==> src/rtl/verinject_injection_sequencer.sv <==
// Fault-injection sequencer: accepts one bit-flip request, waits a programmed delay,
// then drives the target bit index onto the shared injector bus for a programmed hold.
module verinject_injection_sequencer #(
   parameter logic [31:0] IDLE_STATE = 32'hFFFF_FFFF,
   parameter int          CNT_W      = 32
) (
   input  logic             clock,
   input  logic             reset_n,
   input  logic             req_valid,
   output logic             req_ready,
   input  logic [31:0]      req_bit,
   input  logic [CNT_W-1:0] req_delay,
   input  logic [CNT_W-1:0] req_hold,
   input  logic             abort,
   output logic [31:0]      verinject__injector_state,
   output logic             busy,
   output logic             done_pulse,
   output logic [15:0]      inject_count
);

   typedef enum logic [1:0] {ST_IDLE, ST_WAIT, ST_INJECT} state_t;

   localparam logic [CNT_W-1:0] CNT_ONE = CNT_W'(1);

   state_t           state, state_next;
   logic [CNT_W-1:0] cnt, cnt_next;
   logic [CNT_W-1:0] hold_q, hold_next;
   logic [CNT_W-1:0] req_hold_m1;
   logic [31:0]      bit_q, bit_next;
   logic [31:0]      bus_next;
   logic             done_next;
   logic [15:0]      count_next;

   // A zero hold still gives one cycle of injection.
   assign req_hold_m1 = (req_hold == '0) ? '0 : req_hold - CNT_ONE;

   always_ff @(posedge clock or negedge reset_n) begin
      if (!reset_n) begin
         state <= ST_IDLE;
      end else begin
         state <= state_next;
      end
   end

   always_comb begin
      state_next = state;
      cnt_next   = cnt;
      bit_next   = bit_q;
      hold_next  = hold_q;
      case (state)
         ST_IDLE: begin
            if (req_valid) begin
               bit_next  = req_bit;
               hold_next = req_hold_m1;
               if (req_delay == '0) begin
                  state_next = ST_INJECT;
                  cnt_next   = req_hold_m1;
               end else begin
                  state_next = ST_WAIT;
                  cnt_next   = req_delay - CNT_ONE;
               end
            end
         end
         ST_WAIT: begin
            if (abort) begin
               state_next = ST_IDLE;
               cnt_next   = '0;
            end else if (cnt == '0) begin
               state_next = ST_INJECT;
               cnt_next   = hold_q;
            end else begin
               cnt_next = cnt - CNT_ONE;
            end
         end
         ST_INJECT: begin
            if (abort || cnt == '0) begin
               state_next = ST_IDLE;
               cnt_next   = '0;
            end else begin
               cnt_next = cnt - CNT_ONE;
            end
         end
         default: begin
            state_next = ST_IDLE;
            cnt_next   = '0;
         end
      endcase
   end

   // Only a natural expiry of INJECT counts as a completed injection; abort wins.
   always_comb begin
      req_ready  = (state == ST_IDLE);
      bus_next   = IDLE_STATE;
      if (state_next == ST_INJECT) begin
         bus_next = (state == ST_IDLE) ? req_bit : bit_q;
      end
      done_next  = (state == ST_INJECT) && !abort && (cnt == '0);
      count_next = inject_count;
      if (done_next && inject_count != 16'hFFFF) begin
         count_next = inject_count + 16'd1;
      end
   end

   always_ff @(posedge clock or negedge reset_n) begin
      if (!reset_n) begin
         cnt                       <= '0;
         hold_q                    <= '0;
         bit_q                     <= IDLE_STATE;
         verinject__injector_state <= IDLE_STATE;
         busy                      <= 1'b0;
         done_pulse                <= 1'b0;
         inject_count              <= 16'd0;
      end else begin
         cnt                       <= cnt_next;
         hold_q                    <= hold_next;
         bit_q                     <= bit_next;
         verinject__injector_state <= bus_next;
         busy                      <= (state_next != ST_IDLE);
         done_pulse                <= done_next;
         inject_count              <= count_next;
      end
   end

endmodule

==> config.mk <==
export PLATFORM = ihp-sg13g2
export DESIGN_NAME = verinject_injection_sequencer
export DESIGN_NICKNAME = d
export VERILOG_FILES = /design/src/rtl/verinject_injection_sequencer.sv
export SDC_FILE = /design/constraint.sdc
export NUM_CORES = 1
export LEC_CHECK = 0
export ABC_AREA = 1
export BUFFER_PORTS_ARGS = -buffer_cell sg13g2_buf_2
export CORE_ASPECT_RATIO = 1.25
export CORE_MARGIN = 20
export CORE_UTILIZATION = 50
export CTS_CLUSTER_DIAMETER = 60
export DETAILED_ROUTE_END_ITERATION = 7
export PLACE_DENSITY = 0.78
export SYNTH_ARGS = -nofsm -noshare
export SYNTH_HDL_FRONTEND = slang
export SYNTH_SLANG_ARGS = --single-unit
==> constraint.sdc <==
create_clock -name clock -period 2.1 [get_ports clock]
set_input_delay 0.105 -clock clock [delete_from_list [all_inputs] [get_ports clock]]
set_output_delay 0.105 -clock clock [all_outputs]
set_load 0.1 [all_outputs]
## Word level (Yosys, flattened, before mapping)

Index checks and enable logic that the tools add are counted.
Widths: inputs -> output; s select.

- Latch bits: 0
- Bits of input ports: 100
- Register bits after elaboration: 148
- Word-level logic and storage cells: 43
- Memories kept: 0
- Output and inout port bits: 51
- ROM bits: 0
- Bits in writable memories: 0

- Multiplexer cells: 15
- $mul: 0
- $add $sub $neg: 4
- Bitwise operators: 0
- Equal/unequal tests: 5
- Divide/modulo/power cells: 0
- Magnitude comparators: 0
- Reduce and logical (&&, ||, !) cells: 11
- Shift operators: 0

Operators by type and width:

| operator | count |
|---|---|
| $mux 32 | 8 |
| $logic_not 32->1 | 3 |
| $pmux 32 s3 | 1 |
| $sub 32x1->32 const B | 3 |
| $add 16x1->16 const B | 1 |
| $ne 16x16->1 const B | 1 |
| $mux 2 | 5 |
| $pmux 2 s3 | 1 |
| $eq 2x2->1 const B | 2 |
| $logic_and 1x1->1 | 3 |
| $eq 2x1->1 const B | 1 |
| $logic_not 2->1 | 1 |
| $ne 2x2->1 const B | 1 |
| $reduce_and 2->1 | 1 |
| $reduce_bool 2->1 | 1 |
| $logic_not 1->1 | 1 |
| $logic_or 1x1->1 | 1 |

## Logic depth before layout (Yosys ltp)

Gate-level depths: netlist (run 1).

- Depth after elaboration: 6
- Gate-level depth with buffers: 22
- Mapped depth without buffers: 21

## Worst setup path before layout (run 1)

OpenSTA, ideal clock, no wires.

- Path kind: register to register
- Start point: reg inject_count[0]
- End point: reg inject_count[1]
- Required time: 1.961 ns
- Setup slack: -0.142 ns
- Setup time: 0.139 ns
- Path buffers: 1
- Arrival time: 2.102 ns
- Period minus slack after synthesis: 2.242 ns
- Cell stages (with the launch flop): 23
- Path through: dfrbpq_1 nand2_1 nor2_1 nand2_1 nor2b_1 inv_1 nor2_1 inv_1 nor2_1 nand2_1 nor2b_1 nand2_1 nor2b_1 nand2_1 nor2b_1 nand2_1 nor2b_1 nand2_1 nand2_1 buf_4 inv_4 nand2_1 xnor2_1

- Longest elaborated chain between the ends: 2
- Elaborated cells on any way between the ends: 3
- Those cells by class: add/sub (1); eq/ne (1); reduce/logical (1)

Ends and longest elaborated chain:

| what | RTL line | text |
|---|---|---|
| start, declared | 18 | `output logic [15:0] inject_count` |
| start signal, assigned | 120 | `inject_count <= count_next;` |
| parallel branches: the longest is 2 deep, another holds $add 16x1->16 | n/a |  |

Parallel ways; which one is timed is not known.
A chain may end at the register's enable or synchronous reset.

## Final worst setup path (run 1)

- Start point: reg cnt[0]
- End point: reg verinject__injector_state[29]

- Longest elaborated chain between the ends: 6
- Elaborated cells on any way between the ends: 8
- Those cells by class: eq/ne (1); mux (5); reduce/logical (2)

Ends and longest elaborated chain:

| what | RTL line | text |
|---|---|---|
| start, declared | 26 | `logic [CNT_W-1:0] cnt, cnt_next;` |
| start signal, assigned | 114 | `cnt <= cnt_next;` |
| $logic_not 32->1 * | 68, 76 |  |
| $mux 2 / $logic_or 1x1->1 (equally long branches) | 68, 76 |  |
| $mux 2 (on tied branches) | 65, 76 |  |
| $pmux 2 s3 * | 50 | `case (state)` |
| $eq 2x2->1 * | 94 | `if (state_next == ST_INJECT) begin` |
| $mux 32 * | 94 |  |
| end signal, assigned | 117 | `verinject__injector_state <= bus_next;` |
| end, declared | 15 | `output logic [31:0] verinject__injector_state,` |

Mark *: on every way between the ends. The rest lies on a longest branch, timed or not.

==> results of run 1 <==
==> state kept, by name, indices dropped and copies added, names as in the netlist <==
signal                     count
state                          2
hold_q                        32
verinject__injector_state     32
done_pulse                     1
cnt                           32
bit_q                         32
busy                           1
inject_count                  16
==> worst reg2reg max path: stages, from the launching register on <==
cell and delay [ns]:
dfrbpq_2 0.19, nor2_2 0.07, nand3_1 0.12, nor2_2 0.11
nand2_2 0.08, nor2_2 0.08, nand2_2 0.09, nor2_2 0.09
nand2_2 0.07, nor3_2 0.10, nand3_1 0.10, buf_2 0.12
nor3_2 0.14, nand2_1 0.11, and2_2 0.14, buf_8 0.09
buf_16 0.07, a221oi_1 0.18
==> power by group through the flow <==
stage | Sequential [W] | Combinational, W | Clock (W)
6_report | 0.00442 | 0.000983 | 0.00329
5_1_grt | 0.00445 | 0.00108 | 0.00344
4_1_cts | 0.00441 | 0.000927 | 0.00329
3_5_place_dp | 0.00444 | 0.000871 | 0
3_3_place_gp | 0.00443 | 0.000846 | 0
2_1_floorplan | 0.00440 | 0.000586 | 0
==> worst paths after layout <==
check | start | end | slack [ns] | depth (start not counted)
setup / recovery | cnt[0] | verinject__injector_state[29] | -0.003 | 17
hold / removal | req_delay[19] | cnt[19] | 0.03 | 4
setup reg to reg | cnt[0] | verinject__injector_state[29] | -0.003 | 17
hold reg to reg | inject_count[8] | inject_count[8] | 0.29 | 1
max in group asynchronous | reset_n | verinject__injector_state[0] | 1.41 | 5
min in group asynchronous | reset_n | cnt[17] | 0.12 | 2
==> cell families after synthesis <==
family	synth area share, %
AO/OA/AOI/OAI	12.4
buffers and inverters	8.23
flip-flops	46.9
XOR/XNOR	4.22
AND/OR/NAND/NOR	26.7
multiplexers	1.53
==> layout make-up <==
class	instances	area (sq um)	area share, %
sequential	148	7260	36.1
timing repair buffer	350	3540	17.6
inverter	108	619	3.08
clock inverter	12	65.3	0.325
clock buffer	49	1500	7.48
multi-input combinational	767	7110	35.4
==> cell usage in the layout (no fill, tap or decap), drive strengths merged <==
| cell type | netlist | routed |
|---|---|---|
| buf | 55 | 366 |
| a221oi | 32 | 32 |
| nand3b | 7 | 7 |
| dlygate4sd3 | 0 | 33 |
| nor2 | 164 | 164 |
| o21ai | 44 | 44 |
| inv | 108 | 120 |
| a21o | 3 | 3 |
| dfrbpq | 148 | 148 |
| a21oi | 101 | 101 |
| nand2 | 247 | 247 |
| nand3 | 31 | 31 |
| xnor2 | 29 | 29 |
| nand4 | 5 | 5 |
| nor2b | 17 | 17 |
| nor3 | 22 | 22 |
| and2 | 3 | 3 |
| or2 | 1 | 1 |
| xor2 | 16 | 16 |
| mux2 | 13 | 13 |
| nand2b | 14 | 14 |
| a22oi | 9 | 9 |
| nor4 | 9 | 9 |
==> per-stage QoR <==
stage	total power [W]	area, sq um	TNS, ns
detailed placement	0.00531	17200	-1.69
CTS	0.00862	19400	0
finish	0.00869	20100	-0.00890
global route	0.00897	20100	-7.11
floorplan	0.00499	15500	0
global placement	0.00527	17200	0
==> layer usage <==
layer	GRT usage, %	vias up
Metal1	-	4323
Metal2	25.7	3911
Metal3	14.2	325
Metal4	0.0676	0
Metal5	0	-
==> timing repair <==
item,in CTS,in global routing
resized for setup,12,91
setup buffers,3,24
pin swaps,2,28
hold endpoints to repair,65,0
setup endpoints to repair,52,78
hold buffers,33,0
==> results.yml, run 1 <==
timing:
  fmax_mhz: 475
  report.final.setup_viol: 3
  fanout_violations: 1
  slew_violations: 0
  layout_setup_ws_ns: -0.00320
  fin_skew_ns: 0.00818
  fin_crit_ns: 2.10
  fin_worst_hold_slack_ns: 0.0274
  fin_crit_sh_pct: 100
  hold_viol: 0
  slew_headroom_pct: 83.8
  rsz0062_at_grt: "yes"
  worst_pin_slew_ns: 0.405
route:
  routed-via-count: 8559
  avgRoutedWirePerCell_um: 25.3
  drcViolationCount: 0
  dr_wl_metal3_mm: 15.0
  initialDrtViolationCount: 529
  via_per_inst: 5.97
  detail-route-antenna-nets: 0
  drt-pass1-iter-count: 4
  wl_metal2_mm: 19.4
  dr.max_layer_used: "Metal4"
  wl_mm: 36.2
  dr_wl_metal4_mm: 1.86
outcome:
  outcome: "finished, violations left"
  violations: "max-fanout violations, negative setup slack"
die:
  io-pin-count: 151
  die_area_sq_um: 46700
  rows: 51
  chipWidth_um: 197
  taps: 0
  core_sq_um: 30300
  fp.dieH_um: 237
  start_util_pct: 51.1
cts:
  cts_tree: "done"
  path_clk_slew_ns: 0.03
  cts_buffers: 49
  ctsRootBufferMaster: "buf_8"
  insertion_delay_ns: 0.37
  h-tree-depth: 5
  cts.sinks: 148
  cts_max_path_buffers: 3
cells_and_area:
  postLayoutCoreUtil_pct: 66.4
  finalNonFillerCells: 1434
  area_growth_syn_to_layout_pct: 30.0
  n_fill_cell: 1426
  antenna_cells: 0
  drive_gt1_share_pct: 22.0
  nets: 1524
synth:
  ys_top_cells_by_count: "241 x nand2_1, 156 x nor2_1, 148 x dfrbpq_1, 105 x inv_1, 100 x a21oi_1"
  ys_warn_count: 1
  synth_area_per_cell_sq_um: 14.3
  post-synth-top-count-cell: "nand2_1"
  synthCells: 1078
  synth_seq_cells: 148
  synthTopCellsByArea: "dfrbpq_1 47%, nand2_1 11%, nor2_1 7.3%"
  yosysSeqAreaShare_pct: 46.9
  synth_fp_nets: 1178
  ys_types: 32
  synthFlopType: "dfrbpq_1"
  synth_top_area_share_pct: 46.9
  yosysTopAreaCell: "dfrbpq_1"
  syn_area_sq_um: 15500
critical_path:
  crit_buf_inv: 3
  crit_top_cell: "nor2_2"
  start_kind: "flip-flop"
  arrival_ns: 2.30
  worstPathRequired_ns: 2.30
  max_stage_delay_ns: 0.19
  path_delay_family: "simple AND/OR/NAND/NOR gates"
  cpMaxStageDelayCell: "dfrbpq_2"
  critical_path_class: "flip-flop to flip-flop"
  worst-path-max-fanout: 6
  crit_path_cell_trace: "nor2_2, nand3_1, nor2_2, nand2_2, nor2_2, nand2_2, nor2_2, nand2_2, nor3_2, nand3_1, buf_2, nor3_2, nand2_1, and2_2, buf_8, buf_16, a221oi_1"
  cp-end-kind: "flip-flop"
power:
  power_density_nw_per_um2: 433
  combPwrFrac_pct: 11.3
  p_sw_share_pct: 20.0
  p_leak_nw: 796
  internal_power_w: 0.00695
  p_sw_w: 0.00174
  vdd_drop_max_v: 0.00822
  seqPwrFrac_pct: 50.9
  p_clk_share_pct: 37.8
min_path:
  hold_class: "input port to flip-flop"
global_routing:
  grt_max_degree: 17
  grt_overflow: 0
  grt_pass1_vias: 8131
  grt_usage_pct: 9.65
  grt_pass1_wl_mm: 52.8
  antenna_found_initial: 0
placed_design:
  dp_slack_ns: -0.0811
  place.gp.congestion: 0.550
  dp.final_hpwl_mm: 25.7
  dp_cells: 1314
  io_buffers: 150
flow_run:
  drv_cap: 0
Power figures use the tool's default switching activity.
==> run 2: changes to the inputs <==
--- a/config.mk
+++ b/config.mk
@@ -14,3 +14,3 @@
 export DETAILED_ROUTE_END_ITERATION = 7
-export PLACE_DENSITY = 0.78
+export PLACE_DENSITY = 0.75
 export SYNTH_ARGS = -nofsm -noshare
==> constraint.sdc (replaced) <==
create_clock -name clock -period 2.7 [get_ports clock]
set_input_delay 0.135 -clock clock [delete_from_list [all_inputs] [get_ports clock]]
set_output_delay 0.135 -clock clock [all_outputs]
set_load 0.02 [all_outputs]
==> run 2 against run 1 <==
Compared with the run above:
- the run ends with max-fanout violations unresolved
- global-route usage rose by 0.16 points
- maximum frequency decreased by 15%
- via count fell by 5.9%
- register-to-register slack better by 0.23 ns
- hold slack gained 0.010 ns
- setup slack improved by 0.23 ns
==> results.yml, run 2 (same netlist as run 1, synthesis figures left out) <==
outcome:
  outcome: "finished, violations left"
  violations: "max-fanout violations"
critical_path:
  arrival_ns: 2.72
  critical_path_class: "flip-flop to flip-flop"
  regToRegSetupSlack_ns: 0.23
  cp-end-kind: "flip-flop"
  start_kind: "flip-flop"
  worstPathRequired_ns: 2.95
  reg2reg_from: "cnt[0]"
  cp-startpoint: "cnt[0]"
  worst-path-max-fanout: 8
die:
  die_area_sq_um: 46700
  rows: 51
  chipWidth_um: 197
  core_sq_um: 30300
  start_util_pct: 51.1
  taps: 0
  io-pin-count: 151
  fp.dieH_um: 237
route:
  drcViolationCount: 0
  wl_mm: 33.9
  detail-route-antenna-nets: 0
  drt-pass1-iter-count: 5
  via_per_inst: 5.86
  routed-via-count: 8057
  initialDrtViolationCount: 511
  avgRoutedWirePerCell_um: 24.7
cts:
  cts_max_path_buffers: 3
  cts.sinks: 148
  cts_buffers: 49
  insertion_delay_ns: 0.37
  ctsRootBufferMaster: "buf_8"
  path_clk_slew_ns: 0.03
  cts_tree: "done"
  h-tree-depth: 5
timing:
  report.final.setup_viol: 0
  fin_skew_ns: 0.00577
  slew_headroom_pct: 82.8
  worst_pin_slew_ns: 0.430
  hold_viol: 0
  fmax_mhz: 404
  fanout_violations: 1
  slew_violations: 0
  rsz0062_at_grt: "no"
  fin_worst_hold_slack_ns: 0.0375
  fin_crit_ns: 2.47
  totalNegativeSetupSlack_ns: 0
  fin_crit_sh_pct: 91.6
global_routing:
  antenna_found_initial: 0
  grt_max_degree: 17
  grt_overflow: 0
  grt_usage_pct: 9.81
  grt_pass1_wl_mm: 53.0
  grt_pass1_vias: 8002
placed_design:
  dp.final_hpwl_mm: 25.8
  place.gp.congestion: 0.555
  io_buffers: 150
cells_and_area:
  nets: 1464
  seq_area_sq_um: 7250
  final_common_cell: "nand2_1"
  area_growth_syn_to_layout_pct: 23.2
  drive_gt1_share_pct: 16.6
  multiInputGateArea_sq_um: 6950
  postLayoutCoreUtil_pct: 62.9
  n_fill_cell: 1538
  layout_common_cells: "241 x nand2_1, 156 x nor2_1, 151 x buf_2"
  antenna_cells: 0
power:
  power_w: 0.00668
  vdd_drop_max_v: 0.00968
  p_leak_nw: 831
  power_density_nw_per_um2: 351
flow_run:
  drv_cap: 0
min_path:
  hold_class: "input port to asynchronous set/reset pin"
run 2: layout make-up:
cell class              count  area share (%)
inverters                 108            3.17
repair buffers            290            14.1
flip-flops and latches    148            38.1
clock inverters            12           0.343
multi-input cells         767            36.5
clock buffers              49            7.90
run 2: repair_timing:
action                                  4_1_cts  5_1_grt
hold endpoints to repair                     64        0
endpoints found under the setup margin        0        7
resized for setup                             0        1
hold buffers                                 32        0
setup buffers                                 0        0
run 2: path summary, 6_finish.rpt:
check,to,cells past startpoint
worst min-delay path,hold_q[18],1
worst max register to register,cnt[16],20
worst min register to register,inject_count[10],1
worst max-delay path,cnt[16],20
min in group clock,cnt[19],4
max in group asynchronous,cnt[5],4
run 2: critical path, cell delays in order (launching register included):
cell	delay, ns
dfrbpq_1	0.21
nor2_2	0.12
nand3_1	0.17
nor2_2	0.11
nand2_2	0.08
nor2_2	0.09
nand2_2	0.08
nor2_2	0.09
nand2_2	0.09
nor3_2	0.10
nand3_1	0.15
nor3_2	0.14
buf_1	0.20
buf_1	0.20
buf_1	0.21
nand2_1	0.08
o21ai_1	0.05
nand2_1	0.07
nand2_1	0.05
nand2_1	0.05
nand2_1	0.04
run 2: through the flow:
stage                     std cells  setup WS (ns)  instance area (sq um)
final                          1374          0.228                  19000
after global routing           1374         0.0249                  19000
after CTS                      1374          0.185                  19000
after detailed placement       1281          0.203                  16900
after global placement         1281          0.253                  16900
after floorplan                1078          0.660                  15500
run 2: power breakdown:
group          total [W]  switching [W]  internal, W
logic           0.000701       0.000394     0.000306
clock network    0.00254       0.000774      0.00177
registers        0.00343       0.000125      0.00331
run 2: metal layers:
metal	vias up	GRT usage (%)	wire, um	part of all wire [%]
Metal5	-	0	0	0
Metal3	192	14.7	14600	43
Metal1	4213	-	-	-
Metal2	3652	25.8	18300	54
Metal4	0	0.0386	1020	3.0
